### src/rtl/alu16_op_sequencer_if.sv
// Operation/result handshakes and slice bus for alu16_op_sequencer.
// res_ovf exists only when ALU_OVF_EN is defined.
interface alu16_op_sequencer_if #(
    parameter int WIDTH = 16
);
    logic             op_valid;
    logic             op_ready;
    logic [2:0]       op_code;
    logic [WIDTH-1:0] op_a;
    logic [WIDTH-1:0] op_b;
    logic [WIDTH-1:0] alu_a;
    logic [WIDTH-1:0] alu_b;
    logic             alu_c1;
    logic             alu_c2;
    logic             alu_c3;
    logic             alu_p;
    logic             alu_cin;
    logic [WIDTH-1:0] alu_o;
    logic             alu_cout;
    logic             res_valid;
    logic             res_ready;
    logic [WIDTH-1:0] res_data;
    logic             res_cout;
    logic             res_zero;
`ifdef ALU_OVF_EN
    logic             res_ovf;
`endif

    // Environment side: issues operations, models the slices, consumes results
    modport master (
        output op_valid, op_code, op_a, op_b, alu_o, alu_cout, res_ready,
        input  op_ready, alu_a, alu_b, alu_c1, alu_c2, alu_c3, alu_p, alu_cin,
`ifdef ALU_OVF_EN
        input  res_ovf,
`endif
        input  res_valid, res_data, res_cout, res_zero
    );

    // Sequencer side
    modport slave (
        input  op_valid, op_code, op_a, op_b, alu_o, alu_cout, res_ready,
        output op_ready, alu_a, alu_b, alu_c1, alu_c2, alu_c3, alu_p, alu_cin,
`ifdef ALU_OVF_EN
        output res_ovf,
`endif
        output res_valid, res_data, res_cout, res_zero
    );
endinterface

### src/rtl/alu16_op_sequencer.sv
// Control stage for the 16-slice ripple ALU: accept op, hold slice inputs for a
// settle window, capture result with flags. Optional ALU_OVF_EN adds res_ovf.
module alu16_op_sequencer #(
    parameter int WIDTH         = 16,
    parameter int SETTLE_CYCLES = 4
) (
    input logic                 clk,
    input logic                 rst,
    alu16_op_sequencer_if.slave bus
);
    typedef enum logic [1:0] {
        IDLE   = 2'd0,
        SETTLE = 2'd1,
        HOLD   = 2'd2
    } state_t;

    if (SETTLE_CYCLES < 1 || SETTLE_CYCLES > 15) begin : g_bad_settle
        $error("alu16_op_sequencer: SETTLE_CYCLES must be within 1..15");
    end

    state_t           state_r;
    logic [3:0]       cnt_r;
    logic             op_ready_r;
    logic [WIDTH-1:0] alu_a_r;
    logic [WIDTH-1:0] alu_b_r;
    logic [2:0]       alu_ctl_r;
    logic             alu_sub_r;
    logic             res_valid_r;
    logic [WIDTH-1:0] res_data_r;
    logic             res_cout_r;
    logic             res_zero_r;
`ifdef ALU_OVF_EN
    logic             res_ovf_r;
`endif

    function automatic logic is_sub(input logic [2:0] code);
        return code == 3'b111;
    endfunction

    // ADD and SUB share the 11x prefix; only they carry a meaningful COUT
    function automatic logic is_arith(input logic [2:0] code);
        return code[2] & code[1];
    endfunction

    // Signed overflow: operand signs (after the SUB inversion) agree but result sign differs
    function automatic logic ovf_calc(input logic sub, input logic a_msb,
                                      input logic b_msb, input logic o_msb);
        return ((a_msb ^ b_msb) == sub) & (o_msb != a_msb);
    endfunction

    // Sequencer state, slice drive registers and result capture
    always_ff @(posedge clk or posedge rst) begin
        if (rst) begin
            state_r     <= IDLE;
            cnt_r       <= 4'd0;
            op_ready_r  <= 1'b1;
            alu_a_r     <= {WIDTH{1'b0}};
            alu_b_r     <= {WIDTH{1'b0}};
            alu_ctl_r   <= 3'b000;
            alu_sub_r   <= 1'b0;
            res_valid_r <= 1'b0;
            res_data_r  <= {WIDTH{1'b0}};
            res_cout_r  <= 1'b0;
            res_zero_r  <= 1'b0;
`ifdef ALU_OVF_EN
            res_ovf_r   <= 1'b0;
`endif
        end else begin
            case (state_r)
                IDLE: begin
                    if (bus.op_valid && op_ready_r) begin
                        alu_a_r    <= bus.op_a;
                        alu_b_r    <= bus.op_b;
                        alu_ctl_r  <= bus.op_code;
                        alu_sub_r  <= is_sub(bus.op_code);
                        cnt_r      <= 4'(SETTLE_CYCLES - 1);
                        op_ready_r <= 1'b0;
                        state_r    <= SETTLE;
                    end
                end
                SETTLE: begin
                    if (cnt_r != 4'd0) begin
                        cnt_r <= cnt_r - 4'd1;
                    end else begin
                        res_data_r  <= bus.alu_o;
                        res_cout_r  <= is_arith(alu_ctl_r) & bus.alu_cout;
                        res_zero_r  <= (bus.alu_o == {WIDTH{1'b0}});
`ifdef ALU_OVF_EN
                        res_ovf_r   <= is_arith(alu_ctl_r) &
                                       ovf_calc(alu_sub_r, alu_a_r[WIDTH-1],
                                                alu_b_r[WIDTH-1], bus.alu_o[WIDTH-1]);
`endif
                        res_valid_r <= 1'b1;
                        state_r     <= HOLD;
                    end
                end
                HOLD: begin
                    if (bus.res_ready) begin
                        res_valid_r <= 1'b0;
                        op_ready_r  <= 1'b1;
                        state_r     <= IDLE;
                    end
                end
                default: begin
                    res_valid_r <= 1'b0;
                    op_ready_r  <= 1'b1;
                    cnt_r       <= 4'd0;
                    state_r     <= IDLE;
                end
            endcase
        end
    end

    assign bus.op_ready  = op_ready_r;
    assign bus.alu_a     = alu_a_r;
    assign bus.alu_b     = alu_b_r;
    assign bus.alu_c1    = alu_ctl_r[2];
    assign bus.alu_c2    = alu_ctl_r[1];
    assign bus.alu_c3    = alu_ctl_r[0];
    assign bus.alu_p     = alu_sub_r;
    assign bus.alu_cin   = alu_sub_r;
    assign bus.res_valid = res_valid_r;
    assign bus.res_data  = res_data_r;
    assign bus.res_cout  = res_cout_r;
    assign bus.res_zero  = res_zero_r;
`ifdef ALU_OVF_EN
    assign bus.res_ovf   = res_ovf_r;
`endif
endmodule

### src/flat_wrapper.sv
// flat-port wrapper written by rule: the top's interface ports become plain ports
module alu16_op_sequencer_flat 
#(
    parameter int WIDTH         = 16,
    parameter int SETTLE_CYCLES = 4
)
  (clk, rst, bus_op_valid, bus_op_code, bus_op_a, bus_op_b, bus_alu_o, bus_alu_cout, bus_res_ready, bus_op_ready, bus_alu_a, bus_alu_b, bus_alu_c1, bus_alu_c2, bus_alu_c3, bus_alu_p, bus_alu_cin, bus_res_valid, bus_res_data, bus_res_cout, bus_res_zero);
  alu16_op_sequencer_if #(.WIDTH(WIDTH)) bus_i ();
  input logic clk;
  input logic rst;
  input wire logic [$bits(bus_i.op_valid)-1:0] bus_op_valid;
  input wire logic [$bits(bus_i.op_code)-1:0] bus_op_code;
  input wire logic [$bits(bus_i.op_a)-1:0] bus_op_a;
  input wire logic [$bits(bus_i.op_b)-1:0] bus_op_b;
  input wire logic [$bits(bus_i.alu_o)-1:0] bus_alu_o;
  input wire logic [$bits(bus_i.alu_cout)-1:0] bus_alu_cout;
  input wire logic [$bits(bus_i.res_ready)-1:0] bus_res_ready;
  output wire logic [$bits(bus_i.op_ready)-1:0] bus_op_ready;
  output wire logic [$bits(bus_i.alu_a)-1:0] bus_alu_a;
  output wire logic [$bits(bus_i.alu_b)-1:0] bus_alu_b;
  output wire logic [$bits(bus_i.alu_c1)-1:0] bus_alu_c1;
  output wire logic [$bits(bus_i.alu_c2)-1:0] bus_alu_c2;
  output wire logic [$bits(bus_i.alu_c3)-1:0] bus_alu_c3;
  output wire logic [$bits(bus_i.alu_p)-1:0] bus_alu_p;
  output wire logic [$bits(bus_i.alu_cin)-1:0] bus_alu_cin;
  output wire logic [$bits(bus_i.res_valid)-1:0] bus_res_valid;
  output wire logic [$bits(bus_i.res_data)-1:0] bus_res_data;
  output wire logic [$bits(bus_i.res_cout)-1:0] bus_res_cout;
  output wire logic [$bits(bus_i.res_zero)-1:0] bus_res_zero;
  assign bus_i.op_valid = bus_op_valid;
  assign bus_i.op_code = bus_op_code;
  assign bus_i.op_a = bus_op_a;
  assign bus_i.op_b = bus_op_b;
  assign bus_i.alu_o = bus_alu_o;
  assign bus_i.alu_cout = bus_alu_cout;
  assign bus_i.res_ready = bus_res_ready;
  assign bus_op_ready = bus_i.op_ready;
  assign bus_alu_a = bus_i.alu_a;
  assign bus_alu_b = bus_i.alu_b;
  assign bus_alu_c1 = bus_i.alu_c1;
  assign bus_alu_c2 = bus_i.alu_c2;
  assign bus_alu_c3 = bus_i.alu_c3;
  assign bus_alu_p = bus_i.alu_p;
  assign bus_alu_cin = bus_i.alu_cin;
  assign bus_res_valid = bus_i.res_valid;
  assign bus_res_data = bus_i.res_data;
  assign bus_res_cout = bus_i.res_cout;
  assign bus_res_zero = bus_i.res_zero;
  alu16_op_sequencer #(.WIDTH(WIDTH), .SETTLE_CYCLES(SETTLE_CYCLES)) u_core (.clk(clk), .rst(rst), .bus(bus_i));
endmodule
### config.mk
export PLATFORM = asap7
export DESIGN_NAME = alu16_op_sequencer_flat
export DESIGN_NICKNAME = d
export VERILOG_FILES = /design/src/rtl/alu16_op_sequencer_if.sv /design/src/rtl/alu16_op_sequencer.sv /design/src/flat_wrapper.sv
export SDC_FILE = /design/constraint.sdc
export NUM_CORES = 1
export LEC_CHECK = 0
export ABC_AREA = 1
export CAP_MARGIN = 20
export CORE_MARGIN = 1
export CORE_UTILIZATION = 40
export CORNER = BC
export DETAILED_ROUTE_END_ITERATION = 10
export DONT_BUFFER_PORTS = 1
export GPL_TIMING_DRIVEN = 1
export PLACE_DENSITY = 0.59
export SYNTH_ARGS = -nofsm -noshare
export SYNTH_HDL_FRONTEND = slang
export SYNTH_SLANG_ARGS = --single-unit
### constraint.sdc
# times in ps, capacitances in fF
create_clock -name clk -period 207 [get_ports clk]
set_input_delay 10.35 -clock clk [delete_from_list [all_inputs] [get_ports clk]]
set_output_delay 10.35 -clock clk [all_outputs]
set_load 1 [all_outputs]
## Word level (Yosys, flattened, before mapping)

Cells that the tools add are included.

- Memory bits (writable): 0
- Input port bits: 56
- Word-level logic and storage cells: 48
- Memories: 0
- Output and inout port bits: 57
- Latch bits: 0
- Bits in registers: 62
- Memory bits (read-only): 0

- Add/subtract/negate cells: 1
- Shifts and indexed selects: 0
- $mul: 0
- Multiplexer cells: 13
- Reduce and logical (&&, ||, !) cells: 10
- Magnitude comparators: 0
- Div/mod/pow operators: 0
- Equality and inequality tests: 7
- Bitwise logic cells: 6

Operator list:

| operator | count |
|---|---|
| $logic_not A16 Y1 | 1 |
| $pmux W4 S3 | 1 |
| $reduce_and A3 Y1 | 4 |
| $mux W4 | 2 |
| $mux W2 | 3 |
| $pmux W1 S3 | 2 |
| $pmux W2 S3 | 1 |
| $mux W1 | 4 |
| $ne A2 B1 Y1 const B | 2 |
| $ne A2 B2 Y1 const B | 2 |
| $not A1 Y1 | 4 |
| $reduce_and A2 Y1 | 2 |
| $reduce_bool A4 Y1 | 1 |
| $sub A4 B1 Y4 const B | 1 |
| $eq A3 B3 Y1 const B | 1 |
| $and A1 B1 Y1 | 2 |
| $eq A2 B1 Y1 const B | 1 |
| $eq A2 B2 Y1 const B | 1 |
| $logic_not A2 Y1 | 1 |
| $logic_and A1 B1 Y1 | 1 |

## Longest topological paths before layout

Gate-level depths: netlist of run 1.

- Depth after elaboration: 3
- Gate-level depth with buffers: 6
- Mapped depth without buffers: 6

## Worst setup path before layout of run 1

OpenSTA, ideal clock, no wires.

- Kind: reg-to-reg
- Start: register u_core.state_r[1]
- End: register u_core.res_cout_r (netlist: u_core.bus.res_cout)
- Arrival: 157.3 ps
- Period minus slack after synthesis: 172.0 ps
- Stages on the path, launching flop included: 6
- Data required time: 192.4 ps
- Path slack: 35.0 ps
- Path buffers: 1
- Library setup time: 14.6 ps
- Path through: DFFASRHQNx1 INVx2 NOR2x2 NAND2x2 BUFx6f OA21x2

- Longest elaborated chain between the ends: 2

Ends and longest elaborated chain:

| item | line | RTL |
|---|---|---|
| start, declared | alu16_op_sequencer.sv:21 | `state_t state_r;` |
| start signal, assigned | alu16_op_sequencer.sv:54 | `state_r <= IDLE;` |
| start signal, assigned | alu16_op_sequencer.sv:78 | `state_r <= SETTLE;` |
| start signal, assigned | alu16_op_sequencer.sv:94 | `state_r <= HOLD;` |
| $eq A2 B1 Y1 | alu16_op_sequencer.sv:69 | `case (state_r)` |
| $reduce_and A2 Y1 (no line) | - |  |
| end signal, assigned | alu16_op_sequencer.sv:86 | `res_cout_r <= is_arith(alu_ctl_r) & bus.alu_cout;` |
| end, declared | alu16_op_sequencer.sv:30 | `logic res_cout_r;` |

Every way passes these cells.
A chain may end at the register's enable or synchronous reset.

## Worst setup path after layout of run 1

- Start: register u_core.state_r[0]
- End: register u_core.alu_a_r[14] (netlist: u_core.bus.alu_a[14])

- Longest elaborated chain between the ends: 2

Ends and longest elaborated chain:

| item | line | RTL |
|---|---|---|
| $logic_not A2 Y1 | alu16_op_sequencer.sv:69 |  |
| $reduce_and A2 Y1 (no line) | - |  |
| end signal, assigned | alu16_op_sequencer.sv:57 | `alu_a_r <= {WIDTH{1'b0}};` |
| end signal, assigned | alu16_op_sequencer.sv:72 | `alu_a_r <= bus.op_a;` |
| end, declared | alu16_op_sequencer.sv:24 | `logic [WIDTH-1:0] alu_a_r;` |

Every way passes these cells.

==> out/metrics.yaml, run 1 <==
synth:
  yosysUniqueCellTypes: 21
  synth_seq_area_share: 0.5433
  synth_cells: 306
  netlist_area_um2: 43.26
  synth-seq-cells: 62
  yosys_warnings: 1
  avgSynthCellArea_um2: 0.1414
flow_run:
  drv_cap: 0
timing:
  worst-slew-pin-transition_ps: 77.48
  finalSetupViolCount: 0
  slew_headroom: 0.7579
  tns_ps: 0
  rsz0062_at_grt: "no"
  min_period_ps: 201.5
  fin_skew_ps: 3.946
  slew_violations: 0
  fmax_mhz: 4962
  finalHoldViolations: 0
  period_share: 0.9737
route:
  antenna_left: 0
  first_pass_iters: 4
  vias_per_cell: 5.729
  wl_per_cell_um: 1.653
  dr_total_vias: 3621
  finalWirelength_um: 1045
  drt_iter0_drc: 73
  drc: 0
critical_path:
  cp_max_fo: 36
  arrival_ps: 234
  critPathKind: "reg2reg"
  critPathLaunchType: "register"
  rr_startpoint: "u_core.state_r[0]$_DFFE_PP0P_"
  critPathLaunch: "u_core.state_r[0]$_DFFE_PP0P_"
  end_kind: "register"
  crit_required_ps: 240
floorplan:
  die-width_um: 12.40
  row_count: 38
  top_level_ports: 113
  core_um2: 106.4
  dieArea_um2: 153.7
  initial_core_util: 0.4067
  die_h_um: 12.40
global_routing:
  grt_pass1_wl_um: 1500
  grt_start_max_net_pins: 37
  grt_usage: 0.07700
  grt_overflow_total: 0
  grt_pass1_vias: 3231
power:
  power_frac_clock: 0.162
  swShare: 0.3495
  comb_power_share: 0.466
  switching_power_uw: 795.3
  p_int_uw: 1480
  p_per_area_mw_per_mm2: 36460
  ir_worst_vdd_mv: 12.52
  total_leakage_power_uw: 0.02994
  pwr-share-seq: 0.372
final_layout:
  regArea_um2: 23.50
  layout_commonest_cell: "BUFx2"
  instances_no_fill: 632
  final_cell_mix: "189 x BUFx2, 64 x INVx1, 62 x DFFASRHQNx1, 62 x TIEHIx1, 43 x AO21x1"
  layout-drive-gt1-share: 0.4155
  fin_util: 0.5868
  n_antenna_cell: 0
  area_growth_pct: 44.29
  final_area_um2: 62.42
  final_nets: 607
  multi_input_area_um2: 15.41
  fillers: 549
placement:
  port_buffers: 0
  place_hpwl_um: 652.5
  dpl_cell_area_um2: 47.52
  dp_cells: 437
  gp_congestion: 0.5345
clock_network:
  cts_max_path_buffers: 2
  root_buffer: "BUFx2"
  cts_buffers: 9
  clkTransAtPathRegs_ps: 24
  h-tree-depth: 3
  insertion_delay_ps: 45
  cts_setup_buffers: 0
  numClockSinks: 62
  cts_tree: "done"
min_path:
  hp-class: "in2reg"
  holdCritStartpoint: "bus_alu_o[14]"
status:
  outcome: "completed"
-- cell usage after synthesis --
library cell  number  share of area
NAND2x1           29          0.059
AO21x1            43          0.087
BUFx2              8          0.013
XOR2x2             1         0.0037
AND3x1            38          0.077
OA21x2            17          0.040
INVx2              1         0.0013
INVx1             65          0.066
BUFx12f            1         0.0061
NOR2x1            12          0.024
TIEHIx1            1         0.0010
BUFx6f             2         0.0067
DFFASRHQNx1       62           0.54
NAND2x2            2         0.0067
BUFx3              3         0.0061
AOI21x1            2         0.0054
AND2x4             1         0.0034
AND2x2             2         0.0040
NOR2x2             3          0.010
OAI21x1           12          0.032
NOR3x1             1         0.0037
-- critical path, stage by stage (launching register included) --
cell and delay [ps]:
DFFASRHQNx1 60, AND2x4 21, BUFx3 33, AND3x1 25, BUFx2 13, AO21x1 11, BUFx2 14
-- final timing paths --
kind | end | slack [ps] | depth (start not counted)
min in group asynchronous | u_core.bus.res_data[15]$_DFFE_PP0P_ | 9 | 5
worst min register to register | u_core.cnt_r[3]$_DFFE_PP0P_ | 39 | 1
worst max-delay path | u_core.bus.alu_a[14]$_DFFE_PP0P_ | 5 | 6
worst max register to register | u_core.bus.alu_a[14]$_DFFE_PP0P_ | 5 | 6
max in group asynchronous | u_core.bus.op_ready$_DFFE_PP1P_ | 166 | 5
worst min-delay path | u_core.bus.res_data[14]$_DFFE_PP0P_ | 3 | 4
-- sequential cells by signal, summed over array words and instances (netlist names) --
signal and cells:
u_core.cnt_r 4, u_core.bus.op_ready 1, u_core.alu_ctl_r 3, u_core.bus.alu_a 16, u_core.bus.res_data 16, u_core.bus.alu_b 16, u_core.bus.res_zero 1, u_core.state_r 2
u_core.bus.alu_cin 1, u_core.bus.res_cout 1, u_core.bus.res_valid 1
-- power groups by stage --
stage | logic [uW] | clock network (uW) | registers [uW]
after floorplan | 705 | 0 | 847
after global placement | 754 | 0 | 857
after detailed placement | 760 | 0 | 860
after CTS | 957 | 373 | 846
after global routing | 1120 | 388 | 858
final | 1060 | 370 | 847
-- repair_timing --
action	CTS	global route
endpoints found under the hold margin	93	40
resized for setup	0	0
setup endpoints to repair	0	0
hold buffers	102	77
-- cells by family after synthesis --
group,count (synthesis),synth area share
other,1,0.001011
xor gates and xnor gates,1,0.003707
buffers and inverters,80,0.09943
DFF,62,0.5433
and+or+nand+nor,88,0.1877
AOI/OAI and AO/OA,74,0.1648
-- routing by layer --
layer  wire, um  GRT usage  vias to the layer above  share of wire
M6            0          0                        0              0
M1            -          -                     1381              -
M3          509     0.1498                      263           0.49
M7            0          0                        -              0
M4          125    0.03763                       80           0.12
M5           68    0.03348                        0          0.065
M2          342     0.1606                     1897           0.33
-- area by class of cell --
cell class                 count  share of cell area
tap                           76             0.03551
clock buffer                  15             0.02850
multi-input combinational    163              0.2469
clock inverter                 1            0.001168
tie                           62             0.04345
inverter                      66             0.04672
timing repair buffer         187              0.2212
sequential                    62              0.3765
-- per-stage QoR --
stage,total power [uW],hold WS (ps),setup slack (ps)
after global routing,2361,0.06953,2.939
after detailed placement,1620,6.207,34.88
after global placement,1612,6.239,37.55
final,2276,3.392,5.451
after CTS,2175,-28.15,13.24
after floorplan,1552,15.23,32.68
(Power assumes the default switching activity.)
==> inputs of run 2 (changes only) <==
==> constraint.sdc (replaced) <==
# times in ps, capacitances in fF
create_clock -name clk -period 207 [get_ports clk]
set_input_delay 31.05 -clock clk [delete_from_list [all_inputs] [get_ports clk]]
set_output_delay 31.05 -clock clk [all_outputs]
set_load 1 [all_outputs]
==> run 2 against run 1 <==
  * Total power fell by 11%
  * Final cell count fell by 17%
  * Clock skew fell by 0.69 ps
  * First-iteration DRC count fell by 15%
  * Critical path type unchanged
  * Largest cell class unchanged
==> out/metrics.yaml, run 2 (synthesized netlist as in run 1, its figures left out) <==
min_path:
  hp-class: "in2reg"
timing:
  min_period_ps: 192.2
  period_share: 0.9286
  rsz0062_at_grt: "no"
  fin_skew_ps: 3.251
  slew_violations: 0
  finalSetupViolCount: 0
  tns_ps: 0
  finalHoldViolations: 0
  slew_headroom: 0.7503
  worst-slew-pin-transition_ps: 79.92
  fmax_mhz: 5202
  whs_ps: 2.463
critical_path:
  crit_required_ps: 239
  end_kind: "register"
  arrival_ps: 224
  critPathLaunchType: "register"
  cp_max_fo: 24
  critPathKind: "reg2reg"
clock_network:
  numClockSinks: 62
  cts_tree: "done"
  cts_hold_buf: 74
  cts_max_path_buffers: 2
  clkTransAtPathRegs_ps: 22
  insertion_delay_ps: 45
  cts_setup_buffers: 0
  cts_resized: 0
  cts_buffers: 9
  root_buffer: "BUFx2"
  h-tree-depth: 3
final_layout:
  final_area_um2: 54.50
  layout_commonest_cell: "BUFx2"
  n_antenna_cell: 0
  final_nets: 502
  final_cell_mix: "84 x BUFx2, 64 x INVx1, 62 x DFFASRHQNx1, 62 x TIEHIx1, 43 x AO21x1"
  layout-drive-gt1-share: 0.2794
  area_growth_pct: 25.99
power:
  ir_worst_vdd_mv: 11.03
  swShare: 0.3650
  switching_power_uw: 737.8
  pwr-share-seq: 0.418
  total_leakage_power_uw: 0.02425
  p_per_area_mw_per_mm2: 37080
  power_frac_clock: 0.157
  comb_power_share: 0.425
  p_int_uw: 1283
route:
  vias_per_cell: 6.078
  m3_length_um: 422
  wl_m4_um: 120
  finalWirelength_um: 929
  m2Wirelength_um: 330
  wl_per_cell_um: 1.763
  drt_iter0_drc: 62
  antenna_left: 0
  drc: 0
  dr_total_vias: 3203
  first_pass_iters: 2
status:
  outcome: "completed"
flow_run:
  drv_cap: 0
global_routing:
  use_m4: 0.03316
  m2_usage: 0.1694
  grt_pass1_wl_um: 1453
  use_m3: 0.1415
  busiest_layer: "M2"
  grt_usage: 0.07534
  grt_pass1_vias: 2978
  grt_overflow_total: 0
  grt_start_max_net_pins: 37
floorplan:
  dieArea_um2: 153.7
  initial_core_util: 0.4067
  core_um2: 106.4
  row_count: 38
  top_level_ports: 113
  die_h_um: 12.40
  die-width_um: 12.40
placement:
  place_hpwl_um: 645.2
  port_buffers: 0
  gp_congestion: 0.5362
  dpl_cell_area_um2: 47.52
[run 2: changes by cell type in the layout (fill, tap and decap cells not counted), sizes merged]
cell  change
BUF     -106
INV       +1
[run 2: through the flow]
stage                     std cells  utilization  worst slack, ps  power (uW)
after detailed placement        437       0.4467            33.25        1620
after CTS                       527       0.5123            18.20        2033
final                           527       0.5123            14.77        2021
after floorplan                 367            -            11.98        1552
after global placement          437       0.4467            36.89        1613
after global routing            527       0.5123            7.779        2103
[run 2: power groups by stage]
stage	clock network (uW)	logic, uW	registers (uW)
after detailed placement	0	762	859
final	318	859	844
after global placement	0	755	858
after global routing	340	909	855
after CTS	324	864	845
after floorplan	0	705	847
[run 2: layout make-up]
type | count | area [um^2]
flip-flops and latches | 62 | 23.50
multi-input cells | 163 | 15.41
inverters | 66 | 2.916
well taps | 76 | 2.216
tie cells | 62 | 2.712
clock inverters | 2 | 0.1604
fillers | 573 | 51.88
clock buffers | 14 | 1.429
repair buffers | 82 | 6.153
[run 2: path summary, 6_finish.rpt]
path,startpoint,endpoint,slack (ps),depth (start not counted)
setup / recovery,u_core.state_r[1]$_DFFE_PP0P_,u_core.bus.res_data[0]$_DFFE_PP0P_,15,6
min in group asynchronous,rst,u_core.bus.op_ready$_DFFE_PP1P_,9,4
hold reg to reg,u_core.cnt_r[3]$_DFFE_PP0P_,u_core.cnt_r[3]$_DFFE_PP0P_,39,1
max in group asynchronous,rst,u_core.bus.alu_a[9]$_DFFE_PP0P_,142,5
hold / removal,bus_alu_o[10],u_core.bus.res_zero$_DFFE_PP0P_,2,5
setup reg to reg,u_core.state_r[1]$_DFFE_PP0P_,u_core.bus.res_data[0]$_DFFE_PP0P_,15,6
[run 2: critical path, cell delays in order (launching register included)]
cell         delay [ps]
DFFASRHQNx1          61
INVx2                20
NOR2x2               18
NAND2x2              18
BUFx6f               23
OA21x2               21
BUFx2                13
[run 2: metal layers]
metal  share of wire  vias up
M1                 -     1171
M2              0.36     1716
M3              0.45      249
M4              0.13       67
M5             0.060        0
M6                 0        0
M7                 0        -
==> inputs of run 3 (changes only) <==
--- a/config.mk
+++ b/config.mk
@@ -5,7 +5,6 @@
 export SDC_FILE = /design/constraint.sdc
 export NUM_CORES = 1
 export LEC_CHECK = 0
-export ABC_AREA = 1
 export CAP_MARGIN = 20
 export CORE_MARGIN = 1
 export CORE_UTILIZATION = 40
==> constraint.sdc (replaced) <==
# times in ps, capacitances in fF
create_clock -name clk -period 230 [get_ports clk]
set_input_delay 34.5 -clock clk [delete_from_list [all_inputs] [get_ports clk]]
set_output_delay 34.5 -clock clk [all_outputs]
set_load 1 [all_outputs]
==> run 3 against run 2 <==
  * Via count shrank 4.9%
  * Critical path depth stayed put
  * Clock power is 5% higher
  * Fmax decreased by 12%
  * Clock skew up 0.48 ps
  * Synthesized area down 2.6%
  * Critical path type unchanged
  * Sequential share of layout area fell by 0.79 points
  * Flip-flop and latch count unchanged
==> out/metrics.yaml, run 3 <==
global_routing:
  grt_pass1_vias: 2965
  grt_overflow_total: 0
  grt_start_max_net_pins: 34
  grt_pass1_wl_um: 1368
  grt_usage: 0.07196
floorplan:
  top_level_ports: 113
  dieArea_um2: 150.4
  initial_core_util: 0.4133
  row_count: 37
  die-width_um: 12.26
  die_h_um: 12.26
  core_um2: 102.0
synth:
  async_reset_ff_frac: 1.000
  synthTopCellsByArea: "DFFASRHQNx1 56%, OA21x2 13%, NAND2x1 11%, INVx1 6.6%, BUFx6f 2.1%"
  synthTopCellsByCount: "64 x INVx1, 62 x DFFASRHQNx1, 55 x NAND2x1, 53 x OA21x2"
  synth.most_common_cell: "INVx1"
  synth_simple_gate_area_frac: 0.1491
  synth-xor-area-share: 0
  synthFlopType: "DFFASRHQNx1"
  synth_seq_area_share: 0.5578
  yosysUniqueCellTypes: 26
  synthAdderAreaFrac: 0
  synth_comb_area_leader: "compound AO/OA/AOI/OAI gates"
  yosys_warnings: 1
  synth_top_area_share: 0.5578
  avgSynthCellArea_um2: 0.1494
  synth_compound_area_frac: 0.1730
  synth.largest_area_cell: "DFFASRHQNx1"
  synth_cells: 282
  netlist_area_um2: 42.14
  synth-seq-cells: 62
critical_path:
  r2r_setup_slack_ps: 13
  critPathLaunchType: "register"
  end_kind: "register"
  cp_max_fo: 23
  crit_required_ps: 263
  arrival_ps: 250
  critPathKind: "reg2reg"
timing:
  worst-slew-pin-transition_ps: 112.8
  slew_headroom: 0.6475
  fmax_mhz: 4602
  fin_skew_ps: 3.732
  layout_setup_ws_ps: 12.73
  tns_ps: 0
  period_share: 0.9447
  finalSetupViolCount: 0
  whs_ps: 3.512
  slew_violations: 0
  min_period_ps: 217.3
  finalHoldViolations: 0
  rsz0062_at_grt: "no"
clock_network:
  cts_max_path_buffers: 2
  cts_tree: "done"
  cts_setup_buffers: 0
  cts_buffers: 9
  root_buffer: "BUFx2"
  cts_hold_buf: 89
  h-tree-depth: 3
  clkTransAtPathRegs_ps: 23
  numClockSinks: 62
  insertion_delay_ps: 45
  cts_resized: 0
min_path:
  hp-class: "in2reg"
route:
  vias_per_cell: 5.713
  wl_per_cell_um: 1.638
  drt_iter0_drc: 53
  antenna_left: 0
  finalWirelength_um: 873
  dr_total_vias: 3045
  drc: 0
  first_pass_iters: 3
power:
  p_per_area_mw_per_mm2: 34330
  swShare: 0.3149
  comb_power_share: 0.386
  pwr-share-seq: 0.439
  power_frac_clock: 0.176
  p_int_uw: 1306
  total_leakage_power_uw: 0.02622
  ir_worst_vdd_mv: 11.22
  switching_power_uw: 600.4
placement:
  gp_congestion: 0.5331
  pre_cts_ws_ps: 32.57
  port_buffers: 0
  place_hpwl_um: 604.2
status:
  outcome: "completed"
final_layout:
  n_antenna_cell: 0
  layout_commonest_cell: "BUFx2"
  final_cell_mix: "117 x BUFx2, 63 x INVx1, 62 x DFFASRHQNx1, 62 x TIEHIx1, 55 x NAND2x1"
  fillers: 556
  area_growth_pct: 31.77
  layout-drive-gt1-share: 0.4161
  final_nets: 511
flow_run:
  drv_cap: 0
## run 3: cell types whose count changed in the layout (fill, tap and decap cells not counted), moves of 8 or more
| cell | delta |
|---|---|
| AND3x1 | -35 |
| BUFx2 | +33 |
| AO21x1 | -38 |
| OA21x2 | +36 |
| NOR2x1 | -11 |
| NAND2x1 | +26 |
| OAI21x1 | -8 |
## run 3: area by class of cell
type | instances | area [um^2] | share of cell area
clock inverters | 1 | 0.07290 | 0.001313
flip-flops and latches | 62 | 23.50 | 0.4233
multi-input cells | 139 | 13.59 | 0.2447
repair buffers | 115 | 8.777 | 0.1581
clock buffers | 14 | 1.764 | 0.03178
tie cells | 62 | 2.712 | 0.04884
well taps | 74 | 2.158 | 0.03887
inverters | 66 | 2.945 | 0.05305
## run 3: worst paths after layout
kind | depth (start not counted) | startpoint | endpoint
setup / recovery | 6 | u_core.state_r[0]$_DFFE_PP0P_ | u_core.bus.alu_a[11]$_DFFE_PP0P_
min in group asynchronous | 2 | rst | u_core.bus.res_data[8]$_DFFE_PP0P_
hold / removal | 3 | bus_res_ready | u_core.state_r[1]$_DFFE_PP0P_
setup reg to reg | 6 | u_core.state_r[0]$_DFFE_PP0P_ | u_core.bus.alu_a[11]$_DFFE_PP0P_
max in group asynchronous | 3 | rst | u_core.alu_ctl_r[0]$_DFFE_PP0P_
hold reg to reg | 1 | u_core.bus.res_cout$_DFFE_PP0P_ | u_core.bus.res_cout$_DFFE_PP0P_
## run 3: cell families after synthesis
| kind of cell | count (synthesis) |
|---|---|
| compound gates | 69 |
| simple gates | 70 |
| other cells | 1 |
| buf+inv | 80 |
| flops | 62 |
## run 3: critical path: stages (launching register included)
cell and delay (ps):
DFFASRHQNx1 61, INVx3 16, OR4x2 49, BUFx6f 26, NAND2x1 14, OA21x2 17
BUFx2 13
## run 3: metal layers
layer | part of all wire | up-vias | wire length [um] | GRT usage
M1 | - | 1152 | - | -
M2 | 0.36 | 1609 | 314 | 0.1527
M3 | 0.45 | 210 | 394 | 0.1293
M4 | 0.11 | 74 | 95 | 0.03368
M5 | 0.078 | 0 | 68 | 0.04339
M6 | 0 | 0 | 0 | 0
M7 | 0 | - | 0 | 0
## run 3: power by group through the flow
stage	sequential [uW]	clock [uW]	combinational [uW]
floorplan	831	0	548
global placement	848	0	580
detailed placement	848	0	586
CTS	836	340	732
global route	849	351	779
finish	836	335	736
## run 3: through the flow
step                      std cells  cell area, um^2  utilization  power [uW]
after global routing            533            55.52       0.5445        1979
after floorplan                 343            44.80            -        1379
final                           533            55.52       0.5445        1906
after global placement          410            45.81       0.4493        1428
after CTS                       514            54.14       0.5310        1907
after detailed placement        410            45.81       0.4493        1434
